The PDK used here is ASAP7 with modified .lib files: the timing, capacitance and power values were changed, while the .lef, .gds and wire RC files are unchanged. All results below are for the modified .lib, and differ from what the original PDK gives.

File: config.mk
export PLATFORM = asap7
export DESIGN_NAME = mgs_stream_driver
export DESIGN_NICKNAME = d
export VERILOG_FILES = /design/src/rtl/mgs_stream_driver.sv
export SDC_FILE = /design/constraint.sdc
export NUM_CORES = 1
export LEC_CHECK = 0
export BC_NLDM_LIB_FILES = /design/modified/asap7sc7p5t_AO_RVT_FF_nldm_211120.lib /design/modified/asap7sc7p5t_INVBUF_RVT_FF_nldm_220122.lib /design/modified/asap7sc7p5t_OA_RVT_FF_nldm_211120.lib /design/modified/asap7sc7p5t_SIMPLE_RVT_FF_nldm_211120.lib /design/modified/asap7sc7p5t_SEQ_RVT_FF_nldm_220123.lib
export BUFFER_PORTS_ARGS = -buffer_cell BUFx2_ASAP7_75t_R
export CAP_MARGIN = 10
export CORE_UTILIZATION = 45
export CORNER = BC
export CTS_CLUSTER_DIAMETER = 30
export DETAILED_ROUTE_END_ITERATION = 16
export PLACE_DENSITY_LB_ADDON = 0.25
export REMOVE_ABC_BUFFERS = 1
export SLEW_MARGIN = 20
export SYNTH_ARGS = -nofsm -noshare
export SYNTH_HDL_FRONTEND = slang
export SYNTH_SLANG_ARGS = --single-unit
export TNS_END_PERCENT = 20
File: constraint.sdc
# times in ps, capacitances in fF
create_clock -name clk -period 590 [get_ports clk]
set_clock_uncertainty 15 [all_clocks]
set_input_delay 59 -clock clk [delete_from_list [all_inputs] [get_ports clk]]
set_output_delay 59 -clock clk [all_outputs]
set_load 1 [all_outputs]
File: src/rtl/mgs_stream_driver.sv
// rtl/mgs_stream_driver.sv - self-test sequencer and AXIS traffic endpoint for the magic streamer
module mgs_stream_driver #(
    parameter int DATA_WIDTH     = 32,
    parameter int LEN_WIDTH      = 10,
    parameter int TIMEOUT_CYCLES = 1024
) (
    input  logic                    clk,
    input  logic                    reset,
    input  logic                    start,
    input  logic [LEN_WIDTH-1:0]    burst_len,
    input  logic [DATA_WIDTH-1:0]   seed,
    output logic                    busy,
    output logic                    done,
    output logic                    pass,
    output logic                    timeout,
    output logic [LEN_WIDTH-1:0]    err_count,
    output logic [DATA_WIDTH-1:0]   M_AXI_TDATA,
    output logic [DATA_WIDTH/8-1:0] M_AXI_TKEEP,
    output logic                    M_AXI_TVALID,
    input  logic                    M_AXI_TREADY,
    output logic                    M_AXI_TLAST,
    input  logic [DATA_WIDTH-1:0]   S_AXI_TDATA,
    input  logic [DATA_WIDTH/8-1:0] S_AXI_TKEEP,
    input  logic                    S_AXI_TVALID,
    output logic                    S_AXI_TREADY,
    input  logic                    S_AXI_TLAST,
    output logic                    storeReset,
    output logic                    loadReset,
    output logic                    storeInit,
    output logic                    loadInit,
    input  logic                    finStore
);

    localparam int WAIT_WIDTH = $clog2(TIMEOUT_CYCLES + 1);
    localparam logic [WAIT_WIDTH-1:0] WAIT_LAST = WAIT_WIDTH'(TIMEOUT_CYCLES - 1);

    typedef enum logic [3:0] {
        S_IDLE, S_SRST, S_LRST, S_SINIT, S_SEND, S_WFIN, S_LINIT, S_RECV, S_DONE
    } state_t;

    state_t state, state_next;

    logic [LEN_WIDTH-1:0]  len_q, tx_cnt, rx_cnt, err_q, err_inc, err_next;
    logic [DATA_WIDTH-1:0] seed_q, tx_word, rx_expect;
    logic [WAIT_WIDTH-1:0] wait_cnt;
    logic                  pass_q, timeout_q;
    logic                  start_ok, tx_fire, rx_fire, tx_last, rx_last, rx_bad;
    logic                  wait_expired, timeout_hit;
    logic                  unused_keep;

    // Load-port byte enables carry no information for this check.
    assign unused_keep = ^S_AXI_TKEEP;

    assign start_ok     = start && (burst_len != '0);
    assign tx_word      = seed_q + DATA_WIDTH'(tx_cnt);
    assign rx_expect    = seed_q + DATA_WIDTH'(rx_cnt);
    assign tx_last      = (tx_cnt == len_q - LEN_WIDTH'(1));
    assign rx_last      = (rx_cnt == len_q - LEN_WIDTH'(1));
    assign tx_fire      = (state == S_SEND) && M_AXI_TREADY;
    assign rx_fire      = (state == S_RECV) && S_AXI_TVALID;
    // Data and framing faults on one beat count as a single error.
    assign rx_bad       = (S_AXI_TDATA != rx_expect) || (S_AXI_TLAST != rx_last);
    assign err_inc      = (err_q == '1) ? err_q : err_q + LEN_WIDTH'(1);
    assign err_next     = (rx_fire && rx_bad) ? err_inc : err_q;
    assign wait_expired = (wait_cnt == WAIT_LAST);

    assign pass        = pass_q;
    assign timeout     = timeout_q;
    assign err_count   = err_q;
    assign M_AXI_TKEEP = '1;

    // State register.
    always_ff @(posedge clk or negedge reset) begin
        if (!reset) begin
            state <= S_IDLE;
        end else begin
            state <= state_next;
        end
    end

    // Next-state logic and state-decoded outputs.
    always_comb begin
        state_next   = state;
        timeout_hit  = 1'b0;
        busy         = (state != S_IDLE);
        done         = 1'b0;
        storeReset   = 1'b0;
        loadReset    = 1'b0;
        storeInit    = 1'b0;
        loadInit     = 1'b0;
        M_AXI_TVALID = 1'b0;
        M_AXI_TDATA  = '0;
        M_AXI_TLAST  = 1'b0;
        S_AXI_TREADY = 1'b0;
        case (state)
            S_IDLE: begin
                if (start_ok) state_next = S_SRST;
            end
            S_SRST: begin
                storeReset = 1'b1;
                state_next = S_LRST;
            end
            S_LRST: begin
                loadReset  = 1'b1;
                state_next = S_SINIT;
            end
            S_SINIT: begin
                storeInit  = 1'b1;
                state_next = S_SEND;
            end
            S_SEND: begin
                M_AXI_TVALID = 1'b1;
                M_AXI_TDATA  = tx_word;
                M_AXI_TLAST  = tx_last;
                if (tx_fire && tx_last) state_next = S_WFIN;
            end
            S_WFIN: begin
                if (finStore) begin
                    state_next = S_LINIT;
                end else if (wait_expired) begin
                    timeout_hit = 1'b1;
                    state_next  = S_DONE;
                end
            end
            S_LINIT: begin
                loadInit   = 1'b1;
                state_next = S_RECV;
            end
            S_RECV: begin
                S_AXI_TREADY = 1'b1;
                if (rx_fire) begin
                    if (rx_last) state_next = S_DONE;
                end else if (wait_expired) begin
                    timeout_hit = 1'b1;
                    state_next  = S_DONE;
                end
            end
            S_DONE: begin
                done       = 1'b1;
                state_next = S_IDLE;
            end
            default: state_next = S_IDLE;
        endcase
    end

    // Run context, beat counters, idle watchdog and result flags.
    always_ff @(posedge clk or negedge reset) begin
        if (!reset) begin
            len_q     <= '0;
            seed_q    <= '0;
            tx_cnt    <= '0;
            rx_cnt    <= '0;
            err_q     <= '0;
            wait_cnt  <= '0;
            pass_q    <= 1'b0;
            timeout_q <= 1'b0;
        end else begin
            case (state)
                S_IDLE: begin
                    if (start_ok) begin
                        len_q     <= burst_len;
                        seed_q    <= seed;
                        tx_cnt    <= '0;
                        rx_cnt    <= '0;
                        err_q     <= '0;
                        pass_q    <= 1'b0;
                        timeout_q <= 1'b0;
                    end
                end
                S_SEND: begin
                    wait_cnt <= '0;
                    if (tx_fire) tx_cnt <= tx_cnt + LEN_WIDTH'(1);
                end
                S_WFIN: begin
                    wait_cnt <= wait_cnt + WAIT_WIDTH'(1);
                end
                S_LINIT: begin
                    wait_cnt <= '0;
                end
                S_RECV: begin
                    err_q <= err_next;
                    if (rx_fire) begin
                        rx_cnt   <= rx_cnt + LEN_WIDTH'(1);
                        wait_cnt <= '0;
                    end else begin
                        wait_cnt <= wait_cnt + WAIT_WIDTH'(1);
                    end
                end
                default: ;
            endcase
            if (timeout_hit) timeout_q <= 1'b1;
            // Verdict lands on the edge into DONE so it is valid alongside the done pulse.
            if (state_next == S_DONE && state != S_DONE) begin
                pass_q <= !timeout_hit && (err_next == '0);
            end
        end
    end

endmodule

File: asap7_excerpts/config.mk
# From asap7/config.mk (excerpt)
# The design's config.mk overrides what is set with ?=.
export DONT_USE_CELLS          = *x1p*_ASAP7* *xp*_ASAP7*
export DONT_USE_CELLS          += SDF* ICG*
export IO_PLACER_H             ?= M4
export IO_PLACER_V             ?= M5
export MIN_ROUTING_LAYER       ?= M2
export MIN_CLK_ROUTING_LAYER   ?= M4
export MAX_ROUTING_LAYER       ?= M7
File: asap7_excerpts/tech.lef
# From asap7/lef/asap7_tech_1x_201209.lef (excerpt)
LAYER M1
  TYPE ROUTING ;
  DIRECTION VERTICAL ;
  PITCH 0.036 ;
  WIDTH 0.018 ;
END M1
LAYER M2
  TYPE ROUTING ;
  DIRECTION HORIZONTAL ;
  WIDTH 0.018 ;
  PITCH 0.045 0.036 ;
END M2
LAYER M3
  TYPE ROUTING ;
  DIRECTION VERTICAL ;
  PITCH 0.036 ;
  WIDTH 0.018 ;
END M3
LAYER M4
  TYPE ROUTING ;
  DIRECTION HORIZONTAL ;
  PITCH 0.048 ;
  WIDTH 0.024 ;
END M4
LAYER M5
  TYPE ROUTING ;
  DIRECTION VERTICAL ;
  PITCH 0.048 ;
  WIDTH 0.024 ;
END M5
LAYER M6
  TYPE ROUTING ;
  DIRECTION HORIZONTAL ;
  PITCH 0.064 ;
  WIDTH 0.032 ;
END M6
LAYER M7
  TYPE ROUTING ;
  DIRECTION VERTICAL ;
  PITCH 0.064 ;
  WIDTH 0.032 ;
  TYPE ROUTING ;
  DIRECTION VERTICAL ;
END M7
# From asap7/lef/asap7sc7p5t_28_R_1x_220121a.lef (excerpt)
SITE asap7sc7p5t
  CLASS CORE ;
  SIZE 0.054 BY 0.270 ;
END asap7sc7p5t
File: asap7_excerpts/setRC.tcl
# From asap7/setRC.tcl (excerpt)
# Resistance in kohm and capacitance in fF, per um of wire. Final timing uses extracted values instead.
set_layer_rc -layer M2 -resistance 4.62311E-02 -capacitance 1.84542E-01
set_layer_rc -layer M3 -resistance 3.63251E-02 -capacitance 1.53955E-01
set_layer_rc -layer M4 -resistance 2.03083E-02 -capacitance 1.89434E-01
set_layer_rc -layer M5 -resistance 1.93005E-02 -capacitance 1.71593E-01
set_layer_rc -layer M6 -resistance 1.18619E-02 -capacitance 1.76146E-01
set_layer_rc -layer M7 -resistance 1.25311E-02 -capacitance 1.47030E-01
set_wire_rc -signal -resistance 3.23151E-02 -capacitance 1.73323E-01
set_wire_rc -clock -resistance 5.13971E-02 -capacitance 1.44549E-01
File: asap7_excerpts/modified/cells.lib
/* modified .lib (not the original values) */
/* An excerpt, not the whole library; the values are the modified ones that the flow read. Cells:
   for some kinds of gate, the type with the most total area after synthesis. Some cells of the
   worst setup path after synthesis are included. Delay tables are given for some arcs of that path,
   cut to the rows and columns near its slews and loads. Where several tables fit an arc's edges,
   the slowest sets its delay; tables that set no delay on this path are left out. Further tables
   are examples, with their first few index points only. All files have the units and conditions of
   the first. Other cells, attributes and tables are omitted. */
/* /design/modified/asap7sc7p5t_AO_RVT_FF_nldm_211120.lib (modified) */
library (asap7sc7p5t_AO_RVT_FF_nldm_211120) {
  delay_model : table_lookup;
  capacitive_load_unit (1,ff);
  leakage_power_unit : "1pW";
  time_unit : "1ps";
  voltage_unit : "1V";
  nom_voltage : 0.77;
  lu_table_template (delay_template_7x7_x1) {
    variable_1 : input_net_transition;
    variable_2 : total_output_net_capacitance;
  }
  power_lut_template (power_template_7x7_x1) {
    variable_1 : input_transition_time;
    variable_2 : total_output_net_capacitance;
  }
  cell (AO21x1_ASAP7_75t_R) {
    area : 0.08748;
    leakage_power () {
      value : 90.2166;
    }
    pin (Y) {
      direction : output;
      function : "(A1 * A2) + (B)";
      max_capacitance : 46.08;
      internal_power () {
        related_pin : "B";
        when : "(!A1 * !A2)";
        rise_power (power_template_7x7_x1) {
          index_1 ("5, 10, 20");
          index_2 ("0.72, 1.44");
          values ( \
            "0.109615, 0.114772", \
            "0.104352, 0.108596", \
            "0.10127, 0.105117" \
          );
        }
      }
    }
    pin (A1) {
      direction : input;
      capacitance : 0.731609;
    }
    pin (A2) {
      direction : input;
      capacitance : 0.748324;
    }
    pin (B) {
      direction : input;
      capacitance : 0.748666;
    }
  }
  cell (AOI21x1_ASAP7_75t_R) {
    area : 0.11664;
    pin (Y) {
      direction : output;
      function : "(!A1 * !B) + (!A2 * !B)";
      max_capacitance : 23.04;
      timing () {
        related_pin : "A2";
        timing_sense : negative_unate;
        timing_type : combinational;
        cell_rise (delay_template_7x7_x1) {
          index_1 ("10, 20");
          index_2 ("0.36, 0.72, 1.44");
          values ( \
            "12.6578, 14.304, 17.3804", \
            "15.3137, 17.2527, 20.8071" \
          );
        }
      }
    }
    pin (A1) {
      direction : input;
      capacitance : 1.46295;
    }
    pin (A2) {
      direction : input;
      capacitance : 1.28593;
    }
    pin (B) {
      direction : input;
      capacitance : 1.46511;
    }
  }
}
/* /design/modified/asap7sc7p5t_INVBUF_RVT_FF_nldm_220122.lib (modified) */
library (asap7sc7p5t_INVBUF_RVT_FF_nldm_211120) {
  lu_table_template (delay_template_7x7_x1) {
    variable_1 : input_net_transition;
    variable_2 : total_output_net_capacitance;
  }
  cell (BUFx2_ASAP7_75t_R) {
    area : 0.0729;
    leakage_power () {
      value : 107.853;
    }
    pin (Y) {
      direction : output;
      function : "A";
      max_capacitance : 92.16;
      timing () {
        related_pin : "A";
        timing_sense : positive_unate;
        timing_type : combinational;
        cell_fall (delay_template_7x7_x1) {
          index_1 ("10, 20, 40");
          index_2 ("5.76, 11.52");
          values ( \
            "29.2335, 38.88", \
            "33.5939, 43.1817", \
            "40.5621, 50.2759" \
          );
        }
      }
    }
    pin (A) {
      direction : input;
      capacitance : 0.634746;
    }
  }
  cell (INVx1_ASAP7_75t_R) {
    area : 0.04374;
    leakage_power () {
      value : 51.5336;
    }
    pin (Y) {
      direction : output;
      function : "!A";
      max_capacitance : 46.08;
      timing () {
        related_pin : "A";
        timing_sense : negative_unate;
        timing_type : combinational;
        cell_rise (delay_template_7x7_x1) {
          index_1 ("10, 20");
          index_2 ("1.44, 2.88");
          values ( \
            "9.12331, 13.0917", \
            "12.0168, 16.7173" \
          );
        }
      }
    }
    pin (A) {
      direction : input;
      capacitance : 0.55381;
    }
  }
}
/* /design/modified/asap7sc7p5t_OA_RVT_FF_nldm_211120.lib (modified) */
library (asap7sc7p5t_OA_RVT_FF_nldm_211120) {
  lu_table_template (delay_template_7x7_x1) {
    variable_1 : input_net_transition;
    variable_2 : total_output_net_capacitance;
  }
  cell (OAI21x1_ASAP7_75t_R) {
    area : 0.11664;
    leakage_power () {
      value : 132.783;
    }
    pin (Y) {
      direction : output;
      function : "(!A1 * !A2) + (!B)";
      max_capacitance : 46.08;
      timing () {
        related_pin : "A1";
        timing_sense : negative_unate;
        timing_type : combinational;
        cell_rise (delay_template_7x7_x1) {
          index_1 ("5, 10, 20");
          index_2 ("0.72, 1.44, 2.88");
          values ( \
            "7.92906, 9.92164, 13.7769", \
            "9.4947, 11.456, 15.323", \
            "12.1076, 14.5335, 18.6758" \
          );
        }
      }
    }
    pin (A1) {
      direction : input;
      capacitance : 1.32595;
    }
    pin (A2) {
      direction : input;
      capacitance : 1.15444;
    }
    pin (B) {
      direction : input;
      capacitance : 1.47541;
    }
  }
}
/* /design/modified/asap7sc7p5t_SIMPLE_RVT_FF_nldm_211120.lib (modified) */
library (asap7sc7p5t_SIMPLE_RVT_FF_nldm_250407) {
  lu_table_template (delay_template_7x7) {
    variable_1 : input_net_transition;
    variable_2 : total_output_net_capacitance;
  }
  power_lut_template (power_template_7x7) {
    variable_1 : input_transition_time;
    variable_2 : total_output_net_capacitance;
  }
  cell (AND3x1_ASAP7_75t_R) {
    area : 0.08748;
    cell_leakage_power : 70.2857;
    leakage_power () {
      value : 70.2857;
    }
    pin (Y) {
      direction : output;
      function : "(A * B * C)";
      max_capacitance : 46.08;
      timing () {
        related_pin : "A";
        timing_sense : positive_unate;
        timing_type : combinational;
        cell_rise (delay_template_7x7) {
          index_1 ("5, 10, 20");
          index_2 ("0.72, 1.44, 2.88");
          values ( \
            "16.9965, 19.7588, 24.4757", \
            "18.3515, 21.0985, 25.808", \
            "21.0374, 23.7988, 28.5232" \
          );
        }
      }
    }
    pin (A) {
      direction : input;
      capacitance : 0.56839;
    }
    pin (B) {
      direction : input;
      capacitance : 0.532829;
    }
    pin (C) {
      direction : input;
      capacitance : 0.561513;
    }
  }
  cell (MAJx2_ASAP7_75t_R) {
    area : 0.13122;
    cell_leakage_power : 280.652;
    leakage_power () {
      value : 280.652;
    }
    pin (Y) {
      direction : output;
      function : "(A * B) + (A * C) + (B * C)";
      max_capacitance : 92.16;
      timing () {
        related_pin : "C";
        timing_sense : positive_unate;
        timing_type : combinational;
        when : "(!A * B)";
        cell_fall (delay_template_7x7) {
          index_1 ("10, 20, 40, 80, 160");
          index_2 ("1.44, 2.88, 5.76");
          values ( \
            "27.2908, 30.6219, 36.1264", \
            "30.4904, 33.8144, 39.3219", \
            "35.6518, 39.0643, 44.671", \
            "43.0869, 46.6912, 52.4592", \
            "53.9265, 57.8134, 63.895" \
          );
        }
      }
    }
    pin (A) {
      direction : input;
      capacitance : 0.66669;
    }
    pin (B) {
      direction : input;
      capacitance : 1.26321;
    }
    pin (C) {
      direction : input;
      capacitance : 1.08783;
    }
  }
  cell (NAND2x1_ASAP7_75t_R) {
    area : 0.08748;
    cell_leakage_power : 79.5949;
    leakage_power () {
      value : 79.5949;
    }
    pin (Y) {
      direction : output;
      function : "(!A) + (!B)";
      max_capacitance : 46.08;
      timing () {
        related_pin : "A";
        timing_sense : negative_unate;
        timing_type : combinational;
        cell_rise (delay_template_7x7) {
          index_1 ("5, 10, 20");
          index_2 ("0.72, 1.44");
          values ( \
            "9.15083, 11.5135", \
            "11.0849, 13.4617", \
            "14.5073, 17.3353" \
          );
        }
      }
    }
    pin (A) {
      direction : input;
      capacitance : 1.28399;
    }
    pin (B) {
      direction : input;
      capacitance : 1.28585;
    }
  }
  cell (NOR2x1_ASAP7_75t_R) {
    area : 0.08748;
    cell_leakage_power : 46.7904;
    leakage_power () {
      value : 46.7904;
    }
    pin (Y) {
      direction : output;
      function : "(!A * !B)";
      max_capacitance : 46.08;
      timing () {
        related_pin : "A";
        timing_sense : negative_unate;
        timing_type : combinational;
        cell_rise (delay_template_7x7) {
          index_1 ("5, 10");
          index_2 ("0.72, 1.44");
          values ( \
            "10.0907, 12.9001", \
            "11.9032, 14.8023" \
          );
        }
      }
    }
    pin (A) {
      direction : input;
      capacitance : 0.893341;
    }
    pin (B) {
      direction : input;
      capacitance : 0.905436;
    }
  }
  cell (OR3x1_ASAP7_75t_R) {
    area : 0.08748;
    cell_leakage_power : 74.2628;
    leakage_power () {
      value : 74.2628;
    }
    pin (Y) {
      direction : output;
      function : "(A) + (B) + (C)";
      max_capacitance : 46.08;
      timing () {
        related_pin : "C";
        timing_sense : positive_unate;
        timing_type : combinational;
        cell_fall (delay_template_7x7) {
          index_1 ("10, 20, 40");
          index_2 ("0.72, 1.44, 2.88");
          values ( \
            "25.5843, 28.7663, 34.0464", \
            "27.6956, 30.863, 36.1456", \
            "30.859, 34.1309, 39.566" \
          );
        }
      }
    }
    pin (A) {
      direction : input;
      capacitance : 0.660232;
    }
    pin (B) {
      direction : input;
      capacitance : 0.619319;
    }
    pin (C) {
      direction : input;
      capacitance : 0.652731;
    }
  }
  cell (TIEHIx1_ASAP7_75t_R) {
    area : 0.04374;
    cell_leakage_power : 1.04646;
    leakage_power () {
      value : 1.04646;
    }
    pin (H) {
      direction : output;
      function : "1";
    }
  }
  cell (XNOR2x2_ASAP7_75t_R) {
    area : 0.16038;
    cell_leakage_power : 168.258;
    leakage_power () {
      value : 168.258;
    }
    pin (Y) {
      direction : output;
      function : "(A * B) + (!A * !B)";
      max_capacitance : 92.16;
      timing () {
        related_pin : "A";
        timing_sense : non_unate;
        timing_type : combinational;
        cell_rise (delay_template_7x7) {
          index_1 ("5, 10, 20");
          index_2 ("1.44, 2.88, 5.76");
          values ( \
            "35.4574, 39.3346, 46.2957", \
            "37.4331, 41.3196, 48.2736", \
            "40.8911, 44.7726, 51.7446" \
          );
        }
      }
      internal_power () {
        related_pin : "B";
        rise_power (power_template_7x7) {
          index_1 ("5, 10");
          index_2 ("1.44, 2.88, 5.76");
          values ( \
            "1.30689, 1.32751, 1.34501", \
            "1.2944, 1.31379, 1.33236" \
          );
        }
      }
    }
    pin (A) {
      direction : input;
      capacitance : 1.0606;
    }
    pin (B) {
      direction : input;
      capacitance : 0.994053;
    }
  }
}
/* /design/modified/asap7sc7p5t_SEQ_RVT_FF_nldm_220123.lib (modified) */
library (asap7sc7p5t_SEQ_RVT_FF_nldm_220123) {
  lu_table_template (delay_template_7x7) {
    variable_1 : input_net_transition;
    variable_2 : total_output_net_capacitance;
  }
  power_lut_template (passive_power_template_7x1) {
    variable_1 : input_transition_time;
  }
  cell (DFFASRHQNx1_ASAP7_75t_R) {
    area : 0.37908;
    leakage_power () {
      value : 409.943;
    }
    pin (QN) {
      direction : output;
      function : "IQN";
      max_capacitance : 46.08;
      timing () {
        related_pin : "CLK";
        timing_sense : non_unate;
        timing_type : rising_edge;
        cell_fall (delay_template_7x7) {
          index_1 ("5, 10");
          index_2 ("0.72, 1.44");
          values ( \
            "36.1572, 40.0363", \
            "37.6741, 41.5581" \
          );
        }
      }
    }
    pin (CLK) {
      direction : input;
      capacitance : 0.543404;
      internal_power () {
        when : "(!D * !RESETN * !SETN * !QN)";
        rise_power (passive_power_template_7x1) {
          index_1 ("5, 10");
          values ( \
            "0.28098, 0.276914" \
          );
        }
      }
    }
    pin (D) {
      direction : input;
      capacitance : 0.673303;
    }
    pin (RESETN) {
      direction : input;
      capacitance : 0.867142;
    }
    pin (SETN) {
      direction : input;
      capacitance : 1.25762;
    }
    ff (IQN,IQNN) {
      clear : "!SETN";
      clocked_on : "CLK";
      next_state : "!D";
      preset : "!RESETN";
    }
  }
}
Results with the modified .lib:
After elaboration in Yosys (flattened, before gate mapping)
Cells that the tools add are included.
{"block": "op_classes", "reduce_logical": 27, "n_addsub": 7, "mux": 34, "n_eq_ne": 19}
{"cell": "$add 32x10->32", "count": 2}
{"cell": "$pmux 10 s2", "count": 3}
{"cell": "$mux 10", "count": 5}
{"cell": "$pmux 11 s3", "count": 1}
{"cell": "$mux 32", "count": 1}
{"cell": "$ne 32x32->1", "count": 1}
{"cell": "$pmux 4 s8", "count": 1}
{"cell": "$add 10x1->10 const B", "count": 3}
{"cell": "$mux 4", "count": 6}
{"cell": "$eq 10x10->1", "count": 2}
{"cell": "$eq 4x3->1 const B", "count": 4}
{"cell": "$mux 1", "count": 15}
{"cell": "$reduce_bool 2->1", "count": 6}
{"cell": "$add 11x1->11 const B", "count": 1}
{"cell": "$eq 11x10->1 const B", "count": 1}
{"cell": "$mux 11", "count": 1}
{"cell": "$eq 10x10->1 const B", "count": 1}
{"cell": "$logic_not 10->1", "count": 1}
{"cell": "$reduce_bool 10->1", "count": 1}
{"cell": "$sub 10x1->10 const B", "count": 1}
{"cell": "$eq 4x2->1 const B", "count": 2}
{"cell": "$eq 4x4->1 const B", "count": 2}
{"cell": "$reduce_and 2->1", "count": 4}
{"cell": "$logic_and 1x1->1", "count": 7}
{"cell": "other kinds (12)", "count": 15}
{"block": "word_totals", "in_bits": 85, "output_inout_bits": 57, "register_bits": 89}

Logic depth before layout (Yosys ltp)
{"block": "depth", "word_depth": 9, "mapped_depth": 18, "ltp_nobuf": 15}

Worst setup path before layout
OpenSTA, ideal clock, no wires.
{"block": "synth_path", "path_kind": "register to output", "startpoint": "reg tx_cnt[0]", "endpoint": "out M_AXI_TDATA[29]", "setup_slack_ps": 4.2, "arrival_ps": 511.8, "stages_incl_launch_ff": 18, "path_cell_list": "DFFASRHQNx1 > BUFx2 > OR2x2 > INVx1 > FAx1 > MAJx2 > MAJx2 > MAJx2 > MAJx2 > MAJx2 > MAJx2 > MAJx2 > MAJx2 > OR3x1 > BUFx2 > OR3x1 > OR3x1 > AOI21x1"}
{"block": "synth_via", "elab_chain_len": 2}
{"item": "start, declared", "line_no": "43", "rtl": "logic [LEN_WIDTH-1:0] len_q, tx_cnt, rx_cnt, err_q, err_inc, err_next;"}
{"item": "start signal, assigned", "line_no": "172", "rtl": "if (tx_fire) tx_cnt <= tx_cnt + LEN_WIDTH'(1);"}
{"item": "$add 32x10->32", "line_no": "55", "rtl": "assign tx_word = seed_q + DATA_WIDTH'(tx_cnt);"}
{"item": "$mux 32", "line_no": "95", "rtl": "case (state)"}
{"item": "end, declared", "line_no": "17", "rtl": "output logic [DATA_WIDTH-1:0] M_AXI_TDATA,"}
No other way between the ends.

Final worst setup path
Ends and elaborated chain as after synthesis.

Cells and area after synthesis, for the excerpt's cell types
{"cell": "DFFASRHQNx1", "count": 89, "total_area_um2": 33.738}
{"cell": "XNOR2x2", "count": 62, "total_area_um2": 9.944}
{"cell": "AO21x1", "count": 78, "total_area_um2": 6.823}
{"cell": "OAI21x1", "count": 43, "total_area_um2": 5.016}
{"cell": "OR3x1", "count": 51, "total_area_um2": 4.461}
{"cell": "NAND2x1", "count": 49, "total_area_um2": 4.287}
{"cell": "NOR2x1", "count": 49, "total_area_um2": 4.287}
{"cell": "BUFx2", "count": 57, "total_area_um2": 4.155}
{"cell": "AND3x1", "count": 45, "total_area_um2": 3.937}
{"cell": "MAJx2", "count": 20, "total_area_um2": 2.624}
{"cell": "INVx1", "count": 58, "total_area_um2": 2.537}
{"cell": "AOI21x1", "count": 9, "total_area_um2": 1.050}
{"cell": "TIEHIx1", "count": 1, "total_area_um2": 0.044}
{"cell": "other types (30)", "count": 298, "total_area_um2": 34.730}
{"cell": "total", "count": 909, "total_area_um2": 117.631}

Slew, load and delay along the worst setup path after synthesis
OpenSTA, ideal clock, no wires.
{"block": "synth_path_start", "path_kind": "register to output", "launch_clk_at_ps": 0.0}
{"cell": "DFFASRHQNx1", "arc": "CLK->QN", "edges": "rise->fall", "in_slew_ps": 0.0, "fanout": 1, "output_load_fF": 0.63, "cell_delay_ps": 34.2, "t_out_ps": 34.2}
{"cell": "BUFx2", "arc": "A->Y", "edges": "fall->fall", "in_slew_ps": 13.7, "fanout": 9, "output_load_fF": 6.55, "cell_delay_ps": 32.1, "t_out_ps": 66.3}
{"cell": "OR2x2", "arc": "B->Y", "edges": "fall->fall", "in_slew_ps": 26.7, "fanout": 2, "output_load_fF": 1.64, "cell_delay_ps": 28.1, "t_out_ps": 94.4}
{"cell": "INVx1", "arc": "A->Y", "edges": "fall->rise", "in_slew_ps": 11.4, "fanout": 1, "output_load_fF": 1.67, "cell_delay_ps": 10.2, "t_out_ps": 104.6}
{"cell": "FAx1", "arc": "CI->CON", "edges": "rise->fall", "in_slew_ps": 13.4, "fanout": 2, "output_load_fF": 2.14, "cell_delay_ps": 25.5, "t_out_ps": 130.0}
{"cell": "MAJx2", "arc": "C->Y", "edges": "fall->fall", "in_slew_ps": 45.2, "fanout": 1, "output_load_fF": 1.09, "cell_delay_ps": 35.8, "t_out_ps": 165.8}
{"cell": "MAJx2", "arc": "C->Y", "edges": "fall->fall", "in_slew_ps": 10.9, "fanout": 2, "output_load_fF": 2.15, "cell_delay_ps": 29.2, "t_out_ps": 195.0}
{"cell": "MAJx2", "arc": "C->Y", "edges": "fall->fall", "in_slew_ps": 14.9, "fanout": 1, "output_load_fF": 1.09, "cell_delay_ps": 28.1, "t_out_ps": 223.1}
{"cell": "MAJx2", "arc": "C->Y", "edges": "fall->fall", "in_slew_ps": 10.8, "fanout": 2, "output_load_fF": 2.15, "cell_delay_ps": 29.2, "t_out_ps": 252.3}
{"cell": "MAJx2", "arc": "C->Y", "edges": "fall->fall", "in_slew_ps": 14.7, "fanout": 1, "output_load_fF": 1.09, "cell_delay_ps": 28.0, "t_out_ps": 280.2}
{"cell": "MAJx2", "arc": "C->Y", "edges": "fall->fall", "in_slew_ps": 10.8, "fanout": 2, "output_load_fF": 2.15, "cell_delay_ps": 29.2, "t_out_ps": 309.4}
{"cell": "MAJx2", "arc": "C->Y", "edges": "fall->fall", "in_slew_ps": 14.9, "fanout": 1, "output_load_fF": 1.09, "cell_delay_ps": 28.1, "t_out_ps": 337.5}
{"cell": "MAJx2", "arc": "C->Y", "edges": "fall->fall", "in_slew_ps": 10.9, "fanout": 4, "output_load_fF": 2.53, "cell_delay_ps": 30.1, "t_out_ps": 367.6}
{"cell": "OR3x1", "arc": "B->Y", "edges": "fall->fall", "in_slew_ps": 15.7, "fanout": 1, "output_load_fF": 0.63, "cell_delay_ps": 26.3, "t_out_ps": 393.9}
{"cell": "BUFx2", "arc": "A->Y", "edges": "fall->fall", "in_slew_ps": 10.7, "fanout": 8, "output_load_fF": 6.74, "cell_delay_ps": 31.2, "t_out_ps": 425.1}
{"cell": "OR3x1", "arc": "B->Y", "edges": "fall->fall", "in_slew_ps": 27.3, "fanout": 3, "output_load_fF": 2.46, "cell_delay_ps": 36.5, "t_out_ps": 461.6}
{"cell": "OR3x1", "arc": "C->Y", "edges": "fall->fall", "in_slew_ps": 21.4, "fanout": 2, "output_load_fF": 1.81, "cell_delay_ps": 32.4, "t_out_ps": 494.0}
{"cell": "AOI21x1", "arc": "A2->Y", "edges": "fall->rise", "in_slew_ps": 17.5, "fanout": 1, "output_load_fF": 1.00, "cell_delay_ps": 17.8, "t_out_ps": 511.8}
{"block": "synth_path_end", "arrival_ps": 511.8, "required_ps": 516.0, "setup_slack_ps": 4.2}

Results with the modified .lib:
==> results.toml <==
[critical_path]
path_cells = "OR2x2 -> INVx2 -> FAx1 -> MAJx2 -> MAJx2 -> MAJx2 -> MAJx2 -> MAJx2 -> MAJx2 -> MAJx2 -> MAJx2 -> OR3x2 -> OR3x1 -> OR3x1 -> AOI21x1 -> BUFx3"
reg2reg_slack_ps = 9
max_stage_delay_ps = 47
start_kind = "register"
path_class = "reg2out"
end_kind = "primary output"
cp_max_fo = 4
required_ps = 516
rr_worst_depth = 15
critical_path_buf_inv_count = 2
cpLargestDelayFamily = "adder cells"
path_common_cell = "MAJx2"
crit_arrival_ps = 575
timing.rr.end = "pass"
cp_slowest_cell = "DFFASRHQNx1"
r2r-start = "seed_q[0]"

[outcome]
status = "finished with violations"
violations = "negative setup slack"

[sta]
setup_violations = 21
slew_violations = 0
whs_ps = 0.402
fin_ws_ps = -59.1
fin_crit_sh_pct = 110
fmax_mhz = 1540
maxSlewHeadroom_pct = 27.0
final-hold-violation-count = 0
worstMarginPinSlew_ps = 233
rsz0062_at_grt = "yes"
period_needed_ps = 649

[clock_network]
clockBufferDepth = 2
path_clk_slew_ps = 31
clock_latency_ps = 72
cts_tree = "built"
cts.sinks = 89
cts-root-buf = "BUFx4"
cts_inserted_buffers = 9
htree_levels = 3

[detailed_routing]
vias = 9420
wirelength_mm = 2.74
viasPerCell = 7.40
routedWlPerCell_um = 2.16
drt_pass1_iterations = 4
ant_nets = 0
drc = 0
drt_iter0_markers = 151

[layout]
drive_gt1_share_pct = 41.5
multi_input_area_um2 = 75.6
area.sequential_um2 = 33.7
final_nets = 1237
area_growth_pct = 16.5
nFillCells = 1402
antennaDiodeCount = 0

[yosys]
synth_cell_types = 43
synth.most_common_cell = "DFFASRHQNx1"
yosys_most_used_dff = "DFFASRHQNx1"
yosysWarnings = 1
ys_seq_area_share_pct = 28.7
synth_cells = 909
synth_seq_cells = 89
async_reset_ff_share_pct = 100
synth_area_leader_cell = "DFFASRHQNx1"
yosys-top-cells-count = "DFFASRHQNx1 (89), AO21x1 (78), XNOR2x2 (62), INVx1 (58), BUFx2 (57)"
avgSynthCellArea_um2 = 0.129
synth_area_leaders = "DFFASRHQNx1 (29%), XNOR2x2 (8.5%), AO21x1 (5.8%)"
synth_top_area_share_pct = 28.7
synth_area_um2 = 118

[power]
finalPower_mw = 1.82
ir_worst_vdd_uv = 4790
power_density_nw_per_um2 = 13300
leakagePower_nw = 105

[grt]
grt_pass1_wl_mm = 4.23
overflow = 0
grt_pass1_vias = 8493
grt_max_degree = 58
groute.usage.overall_pct = 9.95

[die]
coreArea_um2 = 256
die_x_um = 18.2
die_y_um = 18.2
die_area_um2 = 330
ios = 142
start_util_pct = 45.9
std_cell_rows = 59

[placement]
port_buffers = 133
dpl.hpwl_mm = 2.12
gp_congestion = 0.572

[flow_run]
drv_cap = 0

[hold_path]
hold_class = "in2async"
[worst reg2reg max path, stage by stage, from the launching register on]
cell	delay (ps)
DFFASRHQNx1	47
BUFx3	28
NOR2x1	18
FAx1	36
OA211x2	44
OR3x1	31
OA211x2	49
XNOR2x2	52
AND5x1	32
AND5x1	32
AND4x1	24
AO21x2	38
BUFx3	39
OA211x2	25
AND5x1	31
AO21x2	25
[how the worst max path moves through the flow]
stage,start,end,slack (ps),cells past startpoint
after CTS,tx_cnt[0],M_AXI_TDATA[29],-60,16
after detailed placement,tx_cnt[0],M_AXI_TDATA[29],15,16
after floorplan,tx_cnt[0],M_AXI_TDATA[29],-4,15
final,tx_cnt[0],M_AXI_TDATA[29],-59,16
after global routing,tx_cnt[0],M_AXI_TDATA[29],-74,16
after global placement,tx_cnt[0],M_AXI_TDATA[29],17,16
[area by class of cell]
type                    instances  area share [%]
clock buffers                   9           0.670
flip-flops and latches         89            24.6
repair buffers                208            11.7
inverters                      58            1.87
well taps                     118            2.51
clock inverters                 7           0.553
multi-input cells             691            55.1
tie cells                      93            2.97
[routing by layer]
layer / routed length [um] / track usage [%] / part of all wire [%] / vias to the layer above
M1: - / - / - / 3567
M2: 1070 / 24.1 / 39 / 5242
M3: 1310 / 19.9 / 48 / 539
M4: 284 / 2.09 / 10 / 72
M5: 74 / 2.41 / 2.7 / 0
M6: 0 / 0 / 0 / 0
M7: 0 / 0 / 0 / -
[power breakdown]
part           total, mW  switching [mW]  internal, mW  leakage, nW
combinational       1.26           0.538         0.724         83.0
clock              0.134          0.0884        0.0458         1.44
sequential         0.426           0.159         0.267         20.9
total               1.82           0.785          1.04          105
[flip-flops by register name (all words and copies together), names as in the netlist]
| signal | count |
|---|---|
| err_count | 10 |
| rx_cnt | 10 |
| pass | 1 |
| tx_cnt | 10 |
| seed_q | 32 |
| state | 4 |
| timeout | 1 |
| wait_cnt | 11 |
| len_q | 10 |
[logic make-up (layout without fill, tap and decap cells)]
| group | Yosys count | in the layout | synth area share, % |
|---|---|---|---|
| AOI/OAI and AO/OA | 209 | 209 | 19.6 |
| adders and majority gates | 22 | 22 | 2.58 |
| buffers and inverters | 128 | 282 | 7.05 |
| DFF | 89 | 89 | 28.7 |
| other | 1 | 93 | 0.0372 |
| and+or+nand+nor | 365 | 365 | 29.1 |
| xor gates and xnor gates | 95 | 95 | 13.0 |
[per-stage QoR]
step                setup TNS, ps  instance area, um2  setup WS, ps  utilization, %  std cells
global route                -1119                 137         -73.8            53.5       1273
finish                       -791                 137         -59.1            53.5       1273
global placement                0                 132          16.5            51.6       1218
detailed placement              0                 132          15.4            51.6       1218
CTS                          -808                 137         -60.0            53.4       1271
floorplan                   -7.10                 116         -4.39               -        931
[timing repair]
| item | in CTS | in global routing |
|---|---|---|
| gates resized for setup | 13 | 1 |
| hold buffers | 35 | 0 |
| endpoints found under the setup margin | 22 | 23 |
| pin swaps | 6 | 1 |
| endpoints found under the hold margin | 35 | 0 |
| setup buffers | 2 | 2 |
[placed cells by master, fill, tap and decap left out, types with 4 or more instances in the layout]
master | Yosys | final
AND2x2 | 35 | 35
AND3x1 | 45 | 45
AND4x1 | 20 | 20
AND5x1 | 13 | 13
AO21x1 | 78 | 78
AO32x1 | 4 | 4
AOI211x1 | 6 | 6
AOI21x1 | 9 | 9
BUFx2 | 57 | 156
BUFx3 | 6 | 51
BUFx4 | 0 | 9
DFFASRHQNx1 | 89 | 89
INVx1 | 58 | 58
MAJx2 | 20 | 20
NAND2x1 | 49 | 49
NAND3x1 | 6 | 6
NOR2x1 | 49 | 49
OA211x2 | 24 | 24
OA21x2 | 27 | 27
OA22x2 | 4 | 4
OAI21x1 | 43 | 43
OR2x2 | 42 | 42
OR3x1 | 51 | 50
OR4x1 | 43 | 43
OR5x1 | 8 | 8
TIEHIx1 | 1 | 93
XNOR2x2 | 62 | 62
XOR2x2 | 30 | 30
No activity file was read; power rests on OpenSTA's default activity.
